`src/rtl/ysyx_23060020_ifu.sv`:
```
// ysyx_23060020_ifu: single-outstanding instruction fetch with flush, misalignment and timeout handling
module ysyx_23060020_ifu #(
    parameter int XLEN = 32,
    parameter int TIMEOUT = 255,
    parameter logic [XLEN-1:0] NOP = 'h13
) (
    input  logic            clk,
    input  logic            rst,
    input  logic            fetch_en,
    input  logic [XLEN-1:0] pc,
    input  logic            flush,
    output logic            req_valid,
    input  logic            req_ready,
    output logic [XLEN-1:0] req_addr,
    input  logic            rsp_valid,
    input  logic [XLEN-1:0] rsp_data,
    input  logic            rsp_err,
    output logic            inst_valid,
    input  logic            inst_ready,
    output logic [XLEN-1:0] instw,
    output logic [XLEN-1:0] inst_pc,
    output logic            inst_fault,
    output logic            busy
);
    localparam int TW = $clog2(TIMEOUT + 1);
    localparam logic [TW-1:0] TMAX = TW'(TIMEOUT);
    typedef enum logic [1:0] {IDLE, REQ, WAIT, VALID} state_t;
    state_t state, state_d;
    logic [XLEN-1:0] addr_q, addr_d, inst_q, inst_d;
    logic fault_q, fault_d, drop_pending, drop_d;
    logic [TW-1:0] tcnt, tcnt_d;
    logic misal;
    assign misal = |addr_q[1:0];
    // a stale response from an abandoned request must land before a new request goes out
    assign req_valid = (state == REQ) && !misal && !drop_pending;
    assign req_addr = addr_q;
    assign inst_valid = state == VALID;
    assign instw = inst_q;
    assign inst_pc = addr_q;
    assign inst_fault = fault_q;
    assign busy = (state != IDLE) || drop_pending;
    always_comb begin
        state_d = state;
        addr_d = addr_q;
        inst_d = inst_q;
        fault_d = fault_q;
        drop_d = drop_pending && !(rsp_valid && state != WAIT);
        tcnt_d = tcnt;
        case (state)
            IDLE: if (fetch_en && !flush) begin
                addr_d = pc;
                state_d = REQ;
            end
            REQ: if (flush) begin
                state_d = IDLE;
                if (req_valid && req_ready) drop_d = 1'b1;
            end else if (misal) begin
                state_d = VALID;
                inst_d = NOP;
                fault_d = 1'b1;
            end else if (req_valid && req_ready) begin
                state_d = WAIT;
                tcnt_d = '0;
            end
            WAIT: if (flush) begin
                state_d = IDLE;
                drop_d = !rsp_valid;
            end else if (rsp_valid) begin
                state_d = VALID;
                inst_d = rsp_err ? NOP : rsp_data;
                fault_d = rsp_err;
            end else if (tcnt == TMAX) begin
                state_d = VALID;
                inst_d = NOP;
                fault_d = 1'b1;
                drop_d = 1'b1;
            end else begin
                tcnt_d = tcnt + 1'b1;
            end
            default: if (flush || inst_ready) state_d = IDLE;
        endcase
    end
    always_ff @(posedge clk) begin
        if (rst) begin
            state <= IDLE;
            addr_q <= '0;
            inst_q <= '0;
            fault_q <= 1'b0;
            drop_pending <= 1'b0;
            tcnt <= '0;
        end else begin
            state <= state_d;
            addr_q <= addr_d;
            inst_q <= inst_d;
            fault_q <= fault_d;
            drop_pending <= drop_d;
            tcnt <= tcnt_d;
        end
    end
endmodule

```
`config.mk`:
```
export PLATFORM = asap7
export DESIGN_NAME = ysyx_23060020_ifu
export DESIGN_NICKNAME = d
export VERILOG_FILES = /design/src/rtl/ysyx_23060020_ifu.sv
export SDC_FILE = /design/constraint.sdc
export NUM_CORES = 1
export LEC_CHECK = 0
export BUFFER_PORTS_ARGS = -buffer_cell BUFx4_ASAP7_75t_R
export CORE_MARGIN = 0.75
export CORE_UTILIZATION = 40
export CORNER = TC
export CTS_BUF_LIST = BUFx8_ASAP7_75t_R
export DETAILED_ROUTE_END_ITERATION = 10
export PLACE_DENSITY = 0.79
export SLEW_MARGIN = 15
export SYNTH_ARGS = -nofsm -noshare
export SYNTH_HDL_FRONTEND = slang
export SYNTH_SLANG_ARGS = --single-unit
```
`constraint.sdc`:
```
# times in ps, capacitances in fF
create_clock -name clk -period 320 [get_ports clk]
set_clock_uncertainty 10 [all_clocks]
set_input_delay 16 -clock clk [delete_from_list [all_inputs] [get_ports clk]]
set_output_delay 16 -clock clk [all_outputs]
set_load 3 [all_outputs]
```
==> summary.txt, run 1 <==
Status
  • Status: finished, final reports clean

Setup path
  • Reg2Reg Launch Point: tcnt[3]$_SDFFE_PP0P_
  • RR Endpoint: instw[1]$_SDFFE_PP0P_
  • Critical Path Max Stage Delay: 57 ps
  • WS Path Type: reg2reg
  • Startpoint Class: flip-flop
  • Critical path arrival: 338 ps
  • Critical path buffers and inverters: 2
  • Most used cell, CP: AO221x2
  • Slowest-stage cell, CP: DFFHQNx1
  • Critical Path RT: 352 ps
  • Critical-path cell list: OR5x1, OR4x1, AO221x2, BUFx6f, AO221x2, INVx1
  • Worst reg-to-reg setup slack: 14 ps
  • Worst reg2reg path depth: 6
  • CP Capture Type: flip-flop
  • Crit path max fanout: 12
  • Critical path's top delay family: simple AND/OR/NAND/NOR gates

STA
  • Worst hold slack: 2.59 ps
  • Final Hold Fails: 0
  • Final cycle utilization of the critical path: 95.6%
  • Slew Viols, Final: 0
  • Slew @ Worst Pin: 131 ps
  • RSZ-0062 raised after global routing: no
  • Final setup vio count: 0
  • Slew margin rel.: 59.0%
  • Fmax: 3.27 GHz
  • Final critical-path setup slack: 14.2 ps
  • Min Tclk post-route: 306 ps

Global routing
  • Number of global-route vias before repair: 4,342
  • Gr usage total: 8.74%
  • Largest net degree at the start of global routing: 65
  • Global-route wire length before repair: 1890 um
  • Remaining global-route overflow: 0

Clock network
  • H-tree depth: 3
  • Total CTS buffers: 9
  • CTS-repair resized insts: 0
  • Worst-Skew Late Latency: 54 ps
  • Worst-case clock buffer depth: 2
  • CTS tree: built
  • Clk slew on worst S/H paths: 17 ps
  • Total clock sinks: 76
  • Root Buffer: BUFx8

Final layout
  • Final Non-Filler Cells: 709
  • Fraction of layout cells with a size suffix above 1: 59.5%
  • Fill count: 602
  • Fin nets: 692
  • # diodes: 0
  • Area grow syn2layout: 45.6%

Worst hold path
  • Worst Hold Class: in2reg
  • Hold_sp: rsp_data[0]
  • Min-Delay Path Depth: 4
  • Hold path endpoint: instw[0]$_SDFFE_PP0P_

Die
  • I/O pins: 172
  • Initial Util: 40.5%
  • Total die area: 168 um^2
  • Core region area: 130 um^2
  • Die height: 13.0 um
  • Die Wd: 13.0 um
  • Core Rows: 42

Synthesis
  • Post-Synthesis Cells: 414
  • Post-synthesis compound-gate area fraction: 21.7%
  • Synth top area cells: DFFHQNx1, AND2x4, AO22x2
  • Post-synth top area cell: DFFHQNx1
  • Largest family of logic cells by synthesized area: compound AO/OA/AOI/OAI gates
  • FF+latch count, synth: 76
  • Cell with the most instances after synthesis: INVx1
  • Seq/Total Area, Yosys: 42.2%
  • Adder-cell share of the synthesized area: 0%
  • Async SR Flop Fraction: 0%
  • Mapped Avg Cell Area: 0.127 um^2
  • Commonest cells in the netlist: INVx1, DFFHQNx1, BUFx2
  • Share of the synthesized area in the top cell type: 42.2%
  • Post-synth cell types: 25
  • Simple-Gate Fraction of Synth Area: 20.3%
  • Xor/xnor share of the synthesized area: 0%
  • Synth Flop Type: DFFHQNx1
  • Warnings from Yosys: 1
  • Netlist Area Pre-Place: 52.5 um^2
  • Syn_nets: 486

Pwr
  • Static Leak: 0.0845 uW
  • Internal power: 479 uW
  • Clock power frac: 32.3%
  • Sequential power share: 46.5%
  • Sw Share: 26.7%
  • Pwr per Cell Area: 8540 nW/um^2
  • VDD IR max: 2.91 mV
  • Net switching power: 175 uW
  • Combinational Power Share: 21.2%

Drt
  • Total number of vias: 4,261
  • Drt pass-1 iters: 4
  • Routed length per instance: 1.65 um
  • Vias per inst: 6.01
  • Post-route ant nets: 0
  • DRC viols: 0
  • Total routed wirelength: 1170 um
  • DRT iter0 DRCs: 99

Flow run
  • Max-Cap Viols: 0

Placement
  • GP Congestion: 0.544
  • IO buf count: 171
  • Pre-CTS WS: -1.71 ps
  • Placed cell count: 626
  • Post-DP HPWL: 841 um
## layout by cell type, fill, tap and decap left out, types with 3 or more instances in the layout
master	instances
AND2x2	5
AND2x4	29
AND3x1	6
AND4x1	4
AO21x1	9
AO221x2	4
AO22x2	29
AO32x1	6
BUFx2	66
BUFx3	10
BUFx4	171
BUFx8	9
DFFHQNx1	76
INVx1	93
INVx2	3
NAND2x1	37
NOR2x1	4
OA211x2	34
OR2x2	4
OR3x1	8
## power groups by stage
stage / Sequential (uW) / Combinational [uW] / Clock, uW
global placement: 313 / 123 / 0
global route: 304 / 144 / 223
finish: 304 / 139 / 211
detailed placement: 313 / 124 / 0
floorplan: 311 / 74.6 / 0
CTS: 304 / 139 / 214
## how the worst max path moves through the flow
stage          depth (start not counted)                     end            startpoint
3_5_place_dp                           6  instw[12]$_SDFFE_PP0P_  tcnt[3]$_SDFFE_PP0P_
5_1_grt                                6   instw[1]$_SDFFE_PP0P_  tcnt[3]$_SDFFE_PP0P_
6_report                               6   instw[1]$_SDFFE_PP0P_  tcnt[3]$_SDFFE_PP0P_
2_1_floorplan                          6  instw[23]$_SDFFE_PP0P_  tcnt[2]$_SDFFE_PP0P_
3_3_place_gp                           6   instw[6]$_SDFFE_PP0P_  tcnt[3]$_SDFFE_PP0P_
4_1_cts                                6   instw[1]$_SDFFE_PP0P_  tcnt[3]$_SDFFE_PP0P_
## state kept, by name, indices dropped and copies added, names as in the netlist
name,flops
instw,32
inst_pc,32
drop_pending,1
inst_fault,1
state,2
tcnt,8
## metrics by stage
stage	area [um^2]	util, %	power [uW]	setup TNS (ps)
after detailed placement	69.5	53.5	437	-9.61
after global placement	69.5	53.5	437	0
final	76.5	58.9	654	0
after global routing	76.5	58.9	671	0
after CTS	76.5	58.9	657	0
after floorplan	52.5	-	386	0
## routing by layer
metal	vias to the layer above	wire length (um)	track usage, %
M6	0	0	0
M2	2153	441	18.1
M1	1721	-	-
M4	94	118	3.59
M5	0	80	4.49
M7	-	0	0
M3	293	530	16.9
## cell families (layout without fill, tap and decap cells)
kind of cell | after synthesis | count (layout)
AND/OR/NAND/NOR | 101 | 101
flip-flops | 76 | 76
AO/OA/AOI/OAI | 89 | 89
buffers and inverters | 148 | 359
## worst reg2reg max path: cells and delay by family (launching register included)
kind,cells,stage delay (ps)
buffers and inverters,2,35
flip-flops,1,57
AND/OR/NAND/NOR,2,110
AO/OA/AOI/OAI,2,84
## area by class of cell
| cell class | count | area, um^2 | share of cell area, % |
|---|---|---|---|
| inverters | 93 | 4.08 | 5.34 |
| clock inverters | 7 | 0.525 | 0.686 |
| multi-input cells | 190 | 22.1 | 28.9 |
| well taps | 84 | 2.45 | 3.20 |
| flip-flops and latches | 76 | 22.2 | 29.0 |
| repair buffers | 250 | 23.6 | 30.9 |
| clock buffers | 9 | 1.57 | 2.06 |
## what timing repair did
item / in CTS / in global routing
setup endpoints to repair: 19 / 0
setup buffers: 1 / 0
hold endpoints to repair: 68 / 0
hold buffers: 66 / 0
Note: power is estimated with default switching activity, not from simulation.
==> inputs of run 2 (changes only) <==
--- a/config.mk
+++ b/config.mk
@@ -6,6 +6,7 @@
 export NUM_CORES = 1
 export LEC_CHECK = 0
 export BUFFER_PORTS_ARGS = -buffer_cell BUFx4_ASAP7_75t_R
+export CORE_ASPECT_RATIO = 0.9
 export CORE_MARGIN = 0.75
 export CORE_UTILIZATION = 40
 export CORNER = TC
==> constraint.sdc (replaced) <==
# times in ps, capacitances in fF
create_clock -name clk -period 320 [get_ports clk]
set_clock_uncertainty 10 [all_clocks]
set_input_delay 32 -clock clk [delete_from_list [all_inputs] [get_ports clk]]
set_output_delay 32 -clock clk [all_outputs]
set_load 3 [all_outputs]
==> run 2 against run 1 <==
Count of clock-buffer cells in the layout rose by 1; final cell count decreased by 10%; die area about the same; clock power barely moved; sequential share of layout area is 2.0 points higher.
==> summary.txt, run 2 (same netlist as run 1, synthesis figures left out) <==
Setup path
  • Critical Path RT: 359 ps
  • WS Path Type: reg2reg
  • Slowest-stage cell, CP: DFFHQNx1
  • Startpoint Class: flip-flop
  • Critical-path cell list: OR5x1, OR4x1, AO221x2, BUFx6f, AO22x2, AND2x4
  • Critical path's top delay family: simple AND/OR/NAND/NOR gates
  • Critical Path Max Stage Delay: 58 ps
  • Critical path arrival: 348 ps
  • Crit path max fanout: 12
  • CP Capture Type: flip-flop
  • Critical path buffers and inverters: 1

Final layout
  • Commonest non-fill, non-tap cell in the layout: BUFx4
  • Fraction of layout cells with a size suffix above 1: 54.8%
  • Design area: 71.6 um^2
  • Fin nets: 626
  • Most frequent cells in the layout: BUFx4, INVx1, DFFHQNx1
  • Area grow syn2layout: 36.3%
  • Util after Layout: 55.1%
  • # diodes: 0

Placement
  • IO buf count: 171
  • Placement Cell Area: 69.5 um^2
  • Post-DP HPWL: 835 um
  • Pre-CTS WS: 15.3 ps
  • GP Congestion: 0.559

Clock network
  • Worst-Skew Late Latency: 53 ps
  • Worst-case clock buffer depth: 2
  • CTS tree: built
  • Total clock sinks: 76
  • Root Buffer: BUFx8
  • Total CTS buffers: 9
  • Post-CTS Setup Bufs: 0
  • Clk slew on worst S/H paths: 16 ps
  • H-tree depth: 3

Die
  • I/O pins: 172
  • Core Rows: 40
  • Core region area: 130 um^2
  • Die height: 12.4 um
  • Total die area: 168 um^2
  • Initial Util: 40.4%
  • Die Wd: 13.6 um

Drt
  • Drt pass-1 iters: 4
  • Total number of vias: 3,983
  • DRC viols: 0
  • DRT iter0 DRCs: 67
  • Post-route ant nets: 0
  • Routed length per instance: 1.70 um
  • Vias per inst: 6.24
  • Total routed wirelength: 1090 um

Global routing
  • Number of global-route vias before repair: 3,961
  • Remaining global-route overflow: 0
  • Largest net degree at the start of global routing: 65
  • Global-route wire length before repair: 1730 um
  • Gr usage total: 8.08%

STA
  • Final critical-path setup slack: 10.5 ps
  • Slew Viols, Final: 0
  • Final cycle utilization of the critical path: 96.7%
  • Fmax: 3.23 GHz
  • Final setup vio count: 0
  • RSZ-0062 raised after global routing: no
  • Slew margin rel.: 65.8%
  • Slew @ Worst Pin: 110 ps
  • Final Hold Fails: 0
  • Min Tclk post-route: 310 ps
  • Setup TNS: 0 ps

Pwr
  • VDD IR max: 3.08 mV
  • Static Leak: 0.0800 uW
  • Pwr per Cell Area: 8920 nW/um^2
  • Total Power: 639 uW

Flow run
  • Max-Cap Viols: 0

Worst hold path
  • Worst Hold Class: in2reg

Status
  • Status: finished, final reports clean
==> run 2: changes by cell type in the layout (fill, tap and decap cells not counted), sizes merged <==
cell	previous run	this run
BUF	259	194
INV	100	98
==> run 2: path summary, 6_finish.rpt <==
kind / cells after the start / slack [ps] / endpoint / from
hold / removal: 2 / 8 / inst_pc[0]$_SDFFE_PP0P_ / pc[0]
setup / recovery: 6 / 10 / instw[7]$_SDFFE_PP0P_ / tcnt[4]$_SDFFE_PP0P_
setup reg to reg: 6 / 10 / instw[7]$_SDFFE_PP0P_ / tcnt[4]$_SDFFE_PP0P_
hold reg to reg: 1 / 50 / tcnt[7]$_SDFFE_PP0P_ / tcnt[7]$_SDFFE_PP0P_
==> run 2: metrics by stage <==
step | hold WS, ps | cells
floorplan | 39.3 | 414
global placement | 48.6 | 622
detailed placement | 48.6 | 622
CTS | 6.74 | 638
global route | 5.09 | 638
finish | 8.33 | 638
==> run 2: metal layers <==
metal,vias to the layer above,wire length (um),global-route usage (%)
M1,1588,-,-
M2,1979,373,16.3
M3,293,488,15.0
M4,123,127,3.91
M5,0,97,4.96
M6,0,0,0
M7,-,0,0
==> run 2: what timing repair did <==
item	4_1_cts	5_1_grt
resized for setup	0	0
hold buffers	1	0
hold endpoints to repair	2	0
==> run 2: area by class of cell <==
cell class	instances	area, um^2
clock buffers	10	1.75
clock inverters	5	0.335
fillers	638	58.4
inverters	93	4.08
multi-input cells	190	22.1
flip-flops and latches	76	22.2
well taps	80	2.33
repair buffers	184	18.9
==> run 2: power breakdown <==
group | internal (uW) | total (uW) | switching [uW]
Clock | 111 | 211 | 99.7
Combinational | 68.8 | 124 | 55.5
Sequential | 296 | 304 | 7.98
==> inputs of run 3 (changes only) <==
--- a/config.mk
+++ b/config.mk
@@ -6,7 +6,6 @@
 export NUM_CORES = 1
 export LEC_CHECK = 0
 export BUFFER_PORTS_ARGS = -buffer_cell BUFx4_ASAP7_75t_R
-export CORE_ASPECT_RATIO = 0.9
 export CORE_MARGIN = 0.75
 export CORE_UTILIZATION = 40
 export CORNER = TC
==> run 3 against run 2 <==
Total power grew 1.6%; core utilization increased by 0.45 points; final area up 0.63%; sequential power is essentially flat; highest routed layer unchanged; critical endpoint is now instw[11]$_SDFFE_PP0P_; maximum frequency decreased by 0.88%; sequential cell count stayed put; wire length rose by 2.7%; combinational power is essentially flat; final cell count rose by 1.1%.
==> summary.txt, run 3 (same netlist as run 1, synthesis figures left out) <==
Status
  • Status: finished, final reports clean

Clock network
  • Total clock sinks: 76
  • H-tree depth: 3
  • CTS-repair resized insts: 0
  • Worst-Skew Late Latency: 54 ps
  • Root Buffer: BUFx8
  • Worst-case clock buffer depth: 2
  • Total CTS buffers: 9
  • Clk slew on worst S/H paths: 16 ps
  • CTS tree: built

Placement
  • Placement Cell Area: 69.6 um^2
  • Pre-CTS WS: 2.67 ps
  • IO buf count: 171
  • Post-DP HPWL: 846 um
  • GP Congestion: 0.539

Pwr
  • Net switching power: 163 uW
  • Sequential power share: 46.9%
  • Pwr per Cell Area: 9010 nW/um^2
  • Sw Share: 25.1%
  • Internal power: 486 uW
  • VDD IR max: 3.18 mV
  • Total Power: 649 uW
  • Static Leak: 0.0806 uW
  • Clock power frac: 33.9%
  • Combinational Power Share: 19.3%

Setup path
  • Critical path arrival: 351 ps
  • Worst reg-to-reg setup slack: 8 ps
  • Critical-path cell list: OR5x1, OR4x1, AO221x2, BUFx3, AO22x2, AND2x4
  • Critical path's top delay family: simple AND/OR/NAND/NOR gates
  • Critical Path RT: 359 ps
  • CP Capture Type: flip-flop
  • Startpoint Class: flip-flop
  • Critical Path Max Stage Delay: 58 ps
  • WS Path Type: reg2reg
  • Critical path origin: tcnt[3]$_SDFFE_PP0P_
  • Instance count on the critical path: 6
  • Crit path max fanout: 7
  • End of the critical path: instw[11]$_SDFFE_PP0P_
  • Critical path buffers and inverters: 1
  • Worst reg2reg path depth: 6
  • Reg2Reg Launch Point: tcnt[3]$_SDFFE_PP0P_
  • Slowest-stage cell, CP: DFFHQNx1
  • RR Endpoint: instw[11]$_SDFFE_PP0P_

Global routing
  • Largest net degree at the start of global routing: 65
  • Number of global-route vias before repair: 3,916
  • Global-route wire length before repair: 1760 um
  • Remaining global-route overflow: 0
  • Gr usage total: 8.14%

Drt
  • M3 WL: 495 um
  • Post-route ant nets: 0
  • Total number of vias: 3,986
  • Total routed wirelength: 1120 um
  • DRT iter0 DRCs: 88
  • Vias per inst: 6.18
  • DRC viols: 0
  • DR WL M4: 128 um
  • Drt pass-1 iters: 4
  • Routed length per instance: 1.73 um
  • M2 Wirelength: 424 um

STA
  • Setup TNS: 0 ps
  • Final cycle utilization of the critical path: 97.6%
  • Slew Viols, Final: 0
  • Slew @ Worst Pin: 136 ps
  • Final Hold Fails: 0
  • Min Tclk post-route: 312 ps
  • Final setup vio count: 0
  • Slew margin rel.: 57.4%
  • Fmax: 3.20 GHz
  • Final critical-path setup slack: 7.73 ps
  • RSZ-0062 raised after global routing: no
  • Worst hold slack: 6.79 ps

Final layout
  • Most frequent cells in the layout: BUFx4, INVx1, DFFHQNx1
  • Multi-input combinational cell area: 22.1 um^2
  • Design area: 72.1 um^2
  • Commonest non-fill, non-tap cell in the layout: BUFx4
  • Fin nets: 629
  • # diodes: 0
  • Fill count: 643
  • Fraction of layout cells with a size suffix above 1: 55.1%
  • Area grow syn2layout: 37.2%
  • Register area: 22.2 um^2

Die
  • Initial Util: 40.5%
  • Core Rows: 42
  • I/O pins: 172
  • Die Wd: 13.0 um
  • Die height: 13.0 um
  • Core region area: 130 um^2
  • Total die area: 168 um^2

Flow run
  • Max-Cap Viols: 0

Worst hold path
  • Worst Hold Class: in2reg
run 3: cell types whose count changed in the layout (fill, tap and decap cells not counted):
cell	change
INVx5	+1
BUFx8	+1
BUFx10	+1
BUFx6f	-3
BUFx3	+5
INVx4	-1
INVx2	-1
run 3: worst min path at each step:
stage | from | endpoint | slack [ps] | depth (start not counted)
finish | pc[15] | inst_pc[15]$_SDFFE_PP0P_ | 7 | 2
global route | pc[15] | inst_pc[15]$_SDFFE_PP0P_ | 4 | 2
floorplan | rsp_valid | drop_pending$_SDFF_PP0_ | 39 | 2
global placement | tcnt[7]$_SDFFE_PP0P_ | tcnt[7]$_SDFFE_PP0P_ | 48 | 1
detailed placement | inst_fault$_SDFFE_PP0P_ | inst_fault$_SDFFE_PP0P_ | 50 | 1
CTS | pc[7] | inst_pc[7]$_SDFFE_PP0P_ | 7 | 2
run 3: area by class of cell:
class | count | area share, %
clock buffers | 11 | 2.67
flip-flops and latches | 76 | 30.8
multi-input cells | 190 | 30.6
inverters | 93 | 5.66
well taps | 84 | 3.40
clock inverters | 4 | 0.405
repair buffers | 187 | 26.5
run 3: metal layers:
| layer | vias up | GRT usage, % | share of wire (%) |
|---|---|---|---|
| M1 | 1594 | - | - |
| M2 | 2022 | 17.7 | 38 |
| M3 | 277 | 14.9 | 44 |
| M4 | 93 | 3.97 | 11 |
| M5 | 0 | 3.70 | 6.1 |
| M6 | 0 | 0 | 0 |
| M7 | - | 0 | 0 |
run 3: per-stage QoR:
stage          utilization, %  std cells
6_report                 55.5        645
3_5_place_dp             53.6        627
2_1_floorplan               -        414
5_1_grt                  55.5        645
3_3_place_gp             53.6        627
4_1_cts                  55.5        645
run 3: repair_timing:
action,4_1_cts,5_1_grt
setup buffers,2,0
setup endpoints to repair,10,0
hold buffers,1,0
hold endpoints to repair,1,0
run 3: power groups by stage:
stage / combinational [uW] / sequential [uW] / clock [uW]
after CTS: 126 / 304 / 223
after global placement: 124 / 313 / 0
after global routing: 130 / 304 / 232
final: 125 / 304 / 220
after floorplan: 74.6 / 311 / 0
after detailed placement: 125 / 313 / 0
